===== src/rtl/matrix_alu_sequencer.sv =====
// Single-instruction sequencer for the 4x4x16 matrix ALU: operand fetch,
// ALU issue, fixed-latency wait and destination write-back.
module matrix_alu_sequencer #(
    parameter int ALU_LATENCY = 2,
    parameter int TIMEOUT     = 15
) (
    input  logic         Clk,
    input  logic         nReset,
    input  logic         instr_valid,
    input  logic [31:0]  instr,
    output logic         instr_ready,
    output logic         mem_req,
    output logic         mem_we,
    output logic [7:0]   mem_addr,
    output logic [255:0] mem_wdata,
    input  logic         mem_ack,
    input  logic [255:0] mem_rdata,
    output logic [7:0]   alu_opcode,
    output logic [255:0] alu_a,
    output logic [255:0] alu_b,
    output logic         alu_start,
    input  logic [255:0] alu_result,
    output logic         busy,
    output logic         done,
    output logic         err,
    output logic         halted
);

    typedef enum logic [2:0] {
        IDLE, FETCH_A, FETCH_B, EXEC, WAIT, WRITE, DONE, HALT
    } state_t;

    localparam logic [7:0] TO_LAST = 8'(TIMEOUT - 1);
    localparam logic [3:0] WAIT_LAST = 4'(ALU_LATENCY - 1);

    state_t      state, next_state;
    logic [31:0] instr_q;
    logic [7:0]  tcnt;
    logic [3:0]  wcnt;
    logic        accept;
    logic        op_two, op_one, op_stop;
    logic        req_st, timeout;
    logic        single_src;

    assign accept = instr_valid & instr_ready;

    always_comb begin
        op_two  = 1'b0;
        op_one  = 1'b0;
        op_stop = 1'b0;
        unique case (instr[31:24])
            8'h00, 8'h01, 8'h02, 8'h04: op_two  = 1'b1;
            8'h03, 8'h05:               op_one  = 1'b1;
            8'hFF:                      op_stop = 1'b1;
            default: ;
        endcase
    end

    assign single_src = (instr_q[31:24] == 8'h03) || (instr_q[31:24] == 8'h05);
    assign req_st  = (state == FETCH_A) || (state == FETCH_B) || (state == WRITE);
    // An ack on the final count wins over the timeout
    assign timeout = req_st && !mem_ack && (tcnt == TO_LAST);

    always_ff @(posedge Clk or negedge nReset) begin
        if (!nReset) state <= IDLE;
        else         state <= next_state;
    end

    always_comb begin
        next_state = state;
        unique case (state)
            IDLE: begin
                if (accept && (op_two || op_one)) next_state = FETCH_A;
                else if (accept && op_stop)       next_state = HALT;
            end
            FETCH_A: begin
                if (mem_ack)      next_state = single_src ? EXEC : FETCH_B;
                else if (timeout) next_state = IDLE;
            end
            FETCH_B: begin
                if (mem_ack)      next_state = EXEC;
                else if (timeout) next_state = IDLE;
            end
            EXEC: next_state = WAIT;
            WAIT: if (wcnt == 4'd0) next_state = WRITE;
            WRITE: begin
                if (mem_ack)      next_state = DONE;
                else if (timeout) next_state = IDLE;
            end
            DONE: next_state = IDLE;
            HALT: next_state = HALT;
            default: next_state = IDLE;
        endcase
    end

    always_comb begin
        mem_req   = req_st;
        mem_we    = (state == WRITE);
        alu_start = (state == EXEC);
        done      = (state == DONE);
        halted    = (state == HALT);
        busy      = (state != IDLE) && (state != HALT);
        mem_addr  = 8'h00;
        unique case (state)
            FETCH_A: mem_addr = instr_q[15:8];
            FETCH_B: mem_addr = instr_q[7:0];
            WRITE:   mem_addr = instr_q[23:16];
            default: ;
        endcase
    end

    always_ff @(posedge Clk or negedge nReset) begin
        if (!nReset) begin
            instr_q     <= '0;
            instr_ready <= 1'b0;
            err         <= 1'b0;
            tcnt        <= '0;
            wcnt        <= '0;
            alu_opcode  <= '0;
            alu_a       <= '0;
            alu_b       <= '0;
            mem_wdata   <= '0;
        end else begin
            instr_ready <= (next_state == IDLE);
            err <= (accept && !(op_two || op_one || op_stop)) || timeout;
            if (accept) instr_q <= instr;
            if (!req_st || next_state != state) tcnt <= '0;
            else if (!mem_ack)                  tcnt <= tcnt + 8'd1;
            if (state == EXEC)                      wcnt <= WAIT_LAST;
            else if (state == WAIT && wcnt != 4'd0) wcnt <= wcnt - 4'd1;
            if (state == FETCH_A && mem_ack) begin
                alu_a <= mem_rdata;
                if (instr_q[31:24] == 8'h03) alu_b <= '0;
                if (instr_q[31:24] == 8'h05) alu_b <= {248'b0, instr_q[7:0]};
            end
            if (state == FETCH_B && mem_ack) alu_b <= mem_rdata;
            if (next_state == EXEC && state != EXEC) alu_opcode <= instr_q[31:24];
            if (state == WAIT && wcnt == 4'd0) mem_wdata <= alu_result;
        end
    end

endmodule


===== config.mk =====
export PLATFORM = asap7
export DESIGN_NAME = matrix_alu_sequencer
export DESIGN_NICKNAME = d
export VERILOG_FILES = /design/src/rtl/matrix_alu_sequencer.sv
export SDC_FILE = /design/constraint.sdc
export NUM_CORES = 1
export LEC_CHECK = 0
export ABC_AREA = 1
export ABC_CLOCK_PERIOD_IN_PS = 740
export BUFFER_PORTS_ARGS = -buffer_cell BUFx2_ASAP7_75t_R
export CORE_AREA = 2 2 43.9 44.1
export CORNER = BC
export DETAILED_ROUTE_END_ITERATION = 8
export DIE_AREA = 0 0 45.9 46.1
export GPL_TIMING_DRIVEN = 0
export PLACE_DENSITY = 0.6
export RECOVER_POWER = 25
export SLEW_MARGIN = 0
export SYNTH_ARGS = -nofsm -noshare
export SYNTH_HDL_FRONTEND = slang
export SYNTH_SLANG_ARGS = --single-unit

===== constraint.sdc =====
# times in ps, capacitances in fF
create_clock -name Clk -period 740 [get_ports Clk]
set_clock_uncertainty 10 [all_clocks]
set_input_delay 111 -clock Clk [delete_from_list [all_inputs] [get_ports Clk]]
set_output_delay 111 -clock Clk [all_outputs]
set_load 5 [all_outputs]

==> Implementation_results.wiki, run 1 <==
{| class="wikitable"
! Metric !! Value
|-
| Violated checks || max-slew violations
|-
| Category of the critical setup timing path || input port to asynchronous set/reset pin
|-
| # nets final || 6097
|-
| Post-CTS sizing || 0
|-
| Period minus WS final || 544 ps
|-
| Synthesized flop and latch total || 825
|-
| Average size of a mapped cell || 0.153 um2
|-
| Number of distinct library cells after synthesis || 30
|-
| Number of warnings reported in the yosys synthesis log || 1
|-
| Count of final max-slew check failures || 102
|-
| RePlAce Congestion || 0.744
|-
| Remaining design rule violation count || 0
|-
| FMAX || 1840 MHz
|-
| M4 wirelength from detailed routing || 3590 um
|-
| Transition time of the tightest slew-check pin || 378 ps
|-
| Global-route wire length before repair || 27800 um
|-
| Number of diodes added for antenna fixing || 0
|-
| Run status || complete, but fails checks
|-
| # setup viols final || 0
|-
| Crit-path max cell delay || 95 ps
|-
| Antenna Violating Nets Remaining || 0
|-
| Worst relative slew slack || -18.1%
|-
| Y dimension of the die || 46.1 um
|-
| Synth Flop Type || DFFASRHQNx1
|-
| Number of standard cells after synthesis || 3330
|-
| Share of Yosys cell area claimed by the top area cell type || 61.4%
|-
| Die X || 45.9 um
|-
| Static Leak || 0.282 uW
|-
| Count of buffer and inverter cells on the critical path || 5
|-
| Wire length per cell after detailed routing || 3.48 um
|-
| Post-synthesis cell area || 510 um2
|-
| PortBufs || 1339
|-
| Clock tree from TritonCTS || built
|-
| First-pass iteration count of the detailed router || 5
|-
| Max-capacitance violation count || 0
|-
| Kind of launch point of the worst setup path || input port
|-
| Ratio of total power to cell area || 13600 nW/um2
|-
| HPWL reported at the end of detailed placement || 17600 um
|-
| List of most frequent post-synthesis cells || DFFASRHQNx1 (825), INVx1 (825), NOR2x1 (590), AO21x1 (557), BUFx2 (163)
|-
| Pin count of the biggest net entering global routing || 107
|-
| Total die area || 2120 um2
|-
| Root buffer cell || BUFx8
|-
| Maximum fanout encountered on the critical timing path || 106
|-
| Worst min path class || input port to flip-flop
|-
| Number of H-tree levels || 2
|-
| Vias after detailed routing || 40200
|-
| Avg Vias per Cell || 6.73
|-
| Sequence of cells on the critical path || BUFx2 -> BUFx2 -> BUFx16f -> BUFx16f -> BUFx24
|-
| Clock-pin slew on the worst setup and hold paths || 16 ps
|-
| Routed M3 length || 9120 um
|-
| Instance area after placement || 658 um2
|-
| Synth async-reset ratio || 100%
|-
| Ratio of cells with drive above 1 in the final layout || 31.1%
|-
| Post-synthesis sequential area ratio || 61.4%
|-
| Slowest cell on the critical path || BUFx2
|-
| Violation count after the first detailed-route iteration || 886
|-
| WL M2 || 6280 um
|-
| Total routing usage reported by global routing || 11.3%
|-
| Floorplan row count || 155
|-
| Period utilisation layout || 73.6%
|-
| Synthesis-to-layout area growth || 32.7%
|-
| Residual overflow from global routing || 0
|-
| Top Family by Delay on Critical Path || buffers and inverters
|-
| Worst endpoint required time || 834 ps
|-
| Worst Hold Slack || 23.6 ps
|-
| Core Area || 1750 um2
|-
| Worst-Skew Late Latency || 86 ps
|-
| Arrival time worst endpoint || 638 ps
|-
| Initial Utilization || 29.1%
|-
| Setup TNS || 0 ps
|-
| Post CTS Setup Buffer Count || 0
|-
| Number of buffers on the longest clock path || 3
|-
| Hold buffer count at cts || 0
|-
| Number of global-route vias before repair || 35400
|-
| Boundary pin count || 1340
|-
| Yosys top cell by area || DFFASRHQNx1
|-
| Final standard cell area without fillers || 676 um2
|-
| Worst setup EP type || asynchronous set/reset pin
|-
| Routed wire length || 20800 um
|-
| Peak ir drop on the vdd network || 4.53 mV
|-
| RSZ-0062 raised after global routing || no
|-
| Final hold violations || 0
|-
| Number of buffers created by CTS || 45
|-
| Top cells by area in the synthesized netlist || DFFASRHQNx1 (61%), NOR2x1 (10%), AO21x1 (9.6%)
|-
| Clock Sinks || 825
|}
registers in the layout, summed over array words and instances, names as in the netlist:
register     cells
state            3
mem_wdata      256
alu_opcode       8
alu_a          256
err              1
tcnt             8
wcnt             4
instr_ready      1
alu_b          256
instr_q         32
final timing paths:
kind                             endpoint            start  cells after the start  slack, ps
max                        mem_wdata[247]           nReset                      5        196
min                        mem_wdata[147]  alu_result[147]                      2         24
max reg2reg                    alu_b[149]         state[0]                     12        363
min reg2reg                       wcnt[3]          wcnt[3]                      1         30
max in group Clk              mem_addr[6]         state[0]                      6        310
min in group asynchronous      alu_a[141]           nReset                      1         73
per-layer routing:
layer  up-vias  GRT usage, %  share of wire, %
M2       22200          21.4                30
M7           -         0.128              0.13
M4         769          8.14                17
M3        3402          21.3                44
M1       13800             -                 -
M5          14          5.23               8.4
M6           4             0             0.019
layout make-up:
cell class,count,area [um2]
fill,8712,1070
clock inverter,12,2.16
inverter,826,36.1
timing repair buffer,1348,100
tie,825,36.1
tap,388,11.3
multi-input combinational,1496,146
clock buffer,67,17.2
buffer,182,14.3
sequential,825,313
worst reg2reg max path, stage delays in order (launching register included):
cell and delay (ps):
DFFASRHQNx1 41, BUFx2 28, INVx1 21, NAND2x1 34
NOR2x1 40, AND2x2 30, BUFx2 23, AND3x4 30
NOR2x2 13, BUFx6f 17, BUFx12f 26, BUFx6f 27
AO22x2 18
power by group:
group          internal (uW)  switching [uW]
clock                    668             624
sequential              2780             510
combinational           1770            2850
total                   5220            3980
metrics by stage:
step	std cells	utilization (%)	power, uW	setup slack, ps
6_report	5969	38.7	9200	196
5_1_grt	5969	38.7	9490	186
4_1_cts	5969	38.7	9260	322
3_5_place_dp	5890	37.6	7980	348
3_3_place_gp	5881	37.4	8040	-613
2_1_floorplan	4154	-	6420	459
cells in the final DEF, fill, tap and decap left out, types with 2 or more instances in the layout:
cell type / instances
NAND3x1: 5
NOR2x1: 591
BUFx6f: 11
AOI211x1: 2
AO221x1: 16
OAI21x1: 10
BUFx8: 10
AND2x2: 14
AND3x1: 12
BUFx24: 2
BUFx3: 3
NOR3x1: 3
AO22x1: 148
AO21x1: 557
AO22x2: 100
TIEHIx1: 825
DFFASRHQNx1: 825
BUFx16f: 46
INVx3: 4
XNOR2x2: 2
XOR2x2: 5
INVx5: 4
BUFx2: 1517
AOI21x1: 5
BUFx12: 7
NAND2x1: 20
INVx1: 826
cells by family (layout without fill, tap and decap cells):
family / after synthesis / count (layout) / share of synthesized area, %
AO/OA/AOI/OAI: 841 / 841 / 17.2
buffers and inverters: 1008 / 2435 / 9.94
AND/OR/NAND/NOR: 648 / 648 / 11.3
other: 1 / 825 / 0.00858
XOR/XNOR: 7 / 7 / 0.220
flip-flops: 825 / 825 / 61.4
Power figures use the tool's default switching activity.
==> run 2, diff against run 1 <==
ABC_CLOCK_PERIOD_IN_PS = 530   (was 740)
CORE_AREA = 2 2 44.2 44.4   (was 2 2 43.9 44.1)
DIE_AREA = 0 0 46.2 46.4   (was 0 0 45.9 46.1)
clock period = 530 ps   (was 740 ps; I/O delays follow)
==> run 2 against run 1 <==
Effect of this change: the run ends with max-capacitance violations, max-slew violations unresolved; flip-flop and latch count is the same; largest cell class unchanged; sequential power rose by 40%; critical path type unchanged; die area is 1.3% higher; total power grew 44%; sequential share of layout area fell by 4.6 points; non-clock buffer count rose by 1010; combinational power is 48% higher; core utilization up 3.6 points; first-iteration DRC count fell by 6.2%.
==> Implementation_results.wiki, run 2 (synthesized netlist as in run 1, its figures left out) <==
{| class="wikitable"
! Metric !! Value
|-
| Run status || complete, but fails checks
|-
| Violated checks || max-capacitance violations, max-slew violations
|-
| Max-capacitance violation count || 1
|-
| Antenna Violating Nets Remaining || 0
|-
| Worst endpoint required time || 626 ps
|-
| RePlAce Congestion || 0.680
|-
| Initial Utilization || 28.7%
|-
| Y dimension of the die || 46.4 um
|-
| Worst setup EP type || asynchronous set/reset pin
|-
| Most common cell after layout, fill and taps aside || BUFx2
|-
| Ratio of cells with drive above 1 in the final layout || 41.6%
|-
| Kind of launch point of the worst setup path || input port
|-
| Largest registers || alu_a x256, alu_b x256, mem_wdata x256
|-
| RSZ-0062 raised after global routing || no
|-
| Static Leak || 0.326 uW
|-
| Count of final max-slew check failures || 192
|-
| Power consumption || 13300 uW
|-
| Total routing usage reported by global routing || 11.8%
|-
| Clock tree from TritonCTS || built
|-
| Utilization after layout || 42.3%
|-
| Worst min path class || input port to flip-flop
|-
| Ratio of total power to cell area || 17700 nW/um2
|-
| First-pass iteration count of the detailed router || 4
|-
| Vias after detailed routing || 45800
|-
| Final standard cell count with taps included and fillers excluded || 6983
|-
| Most used cells in the layout excluding fill and tap cells || BUFx2 (2521), INVx1 (825), DFFASRHQNx1 (825), TIEHIx1 (825), NOR2x1 (591)
|-
| Worst-case register-to-register setup slack || 177 ps
|-
| Die X || 46.2 um
|-
| Clock Sinks || 825
|-
| Transition time of the tightest slew-check pin || 445 ps
|-
| Final hold violations || 0
|-
| Worst-Skew Late Latency || 90 ps
|-
| Boundary pin count || 1340
|-
| Remaining design rule violation count || 0
|-
| Peak ir drop on the vdd network || 5.90 mV
|-
| Crit-path max cell delay || 45 ps
|-
| FMAX || 2260 MHz
|-
| M4 wirelength from detailed routing || 3580 um
|-
| Number of buffers created by CTS || 46
|-
| Routed M3 length || 10300 um
|-
| WL M2 || 6560 um
|-
| Floorplan row count || 156
|-
| Clock-pin slew on the worst setup and hold paths || 16 ps
|-
| Violation count after the first detailed-route iteration || 831
|-
| Post CTS Setup Buffer Count || 0
|-
| HPWL reported at the end of detailed placement || 18000 um
|-
| Global-route wire length before repair || 29800 um
|-
| Worst relative slew slack || -39.1%
|-
| Total die area || 2140 um2
|-
| Area of combinational cells with multiple inputs || 146 um2
|-
| Avg Vias per Cell || 6.55
|-
| Fillers || 8645
|-
| Category of the critical setup timing path || input port to asynchronous set/reset pin
|-
| Number of global-route vias before repair || 40600
|-
| Pin count of the biggest net entering global routing || 108
|-
| Maximum fanout encountered on the critical timing path || 107
|-
| Sequence of cells on the critical path || BUFx2 -> BUFx2 -> BUFx8 -> BUFx16f -> BUFx16f -> BUFx2 -> BUFx16f -> BUFx24
|-
| Root buffer cell || BUFx8
|-
| Core Area || 1770 um2
|-
| Number of H-tree levels || 2
|-
| Final worst setup slack || 88.1 ps
|-
| Place WS || 166 ps
|-
| Routed wire length || 21900 um
|-
| Number of buffers on the longest clock path || 3
|-
| Period utilisation layout || 83.4%
|-
| Synthesis-to-layout area growth || 47.2%
|-
| Sequential Area || 313 um2
|-
| Residual overflow from global routing || 0
|-
| Number of diodes added for antenna fixing || 0
|-
| Period minus WS final || 442 ps
|-
| Slowest cell on the critical path || BUFx24
|-
| # setup viols final || 0
|-
| PortBufs || 1339
|-
| Wire length per cell after detailed routing || 3.14 um
|-
| Post-placement cell count || 5892
|-
| # nets final || 7108
|-
| Arrival time worst endpoint || 538 ps
|}
## run 2: cell count changes in the layout (fill, tap and decap cells not counted), sizes merged
cell	previous run	this run
INV	834	837
CKINVDC	4	3
BUF	1597	2606
## run 2: layer usage
metal | global-route usage, % | vias to the layer above | part of all wire, %
M7 | 0 | - | 0
M4 | 7.53 | 817 | 16
M3 | 23.7 | 4084 | 47
M6 | 0 | 4 | 0.087
M2 | 22.1 | 25100 | 30
M1 | - | 15800 | -
M5 | 4.45 | 10 | 6.7
## run 2: per-stage QoR
step	cell area, um2	setup TNS [ps]	hold slack, ps
3_3_place_gp	655	-518385	29.7
3_5_place_dp	658	0	29.7
4_1_cts	751	0	0.0205
2_1_floorplan	546	0	27.9
6_report	750	0	10.8
5_1_grt	750	0	0.0621
## run 2: layout make-up
type / count / share of cell area (%)
tie: 825 / 4.81
buffer: 182 / 1.92
sequential: 825 / 41.7
timing repair buffer: 2358 / 23.2
inverter: 826 / 4.82
clock buffer: 66 / 2.33
tap: 391 / 1.52
multi-input combinational: 1496 / 19.5
clock inverter: 14 / 0.280
## run 2: power by group
part / internal (uW) / switching (uW)
Sequential: 3890 / 717
Combinational: 2710 / 4110
Clock: 952 / 884
Total: 7560 / 5710
## run 2: final timing paths
path | start | end | cells after the start
max | nReset | mem_wdata[220] | 8
min in group asynchronous | nReset | alu_a[126] | 3
max in group Clk | state[1] | mem_addr[0] | 7
min | mem_rdata[104] | alu_b[104] | 3
min reg2reg | wcnt[3] | wcnt[3] | 1
max reg2reg | state[1] | alu_b[112] | 11
## run 2: worst max-delay path: cells and delay by family
kind                   cells  cell delay, ps
buffers and inverters      8             221
## run 2: repair_timing
item	4_1_cts	5_1_grt
hold endpoints to repair	851	4
hold buffers	1006	3
endpoints found under the setup margin	0	0
gates resized for setup	0	0
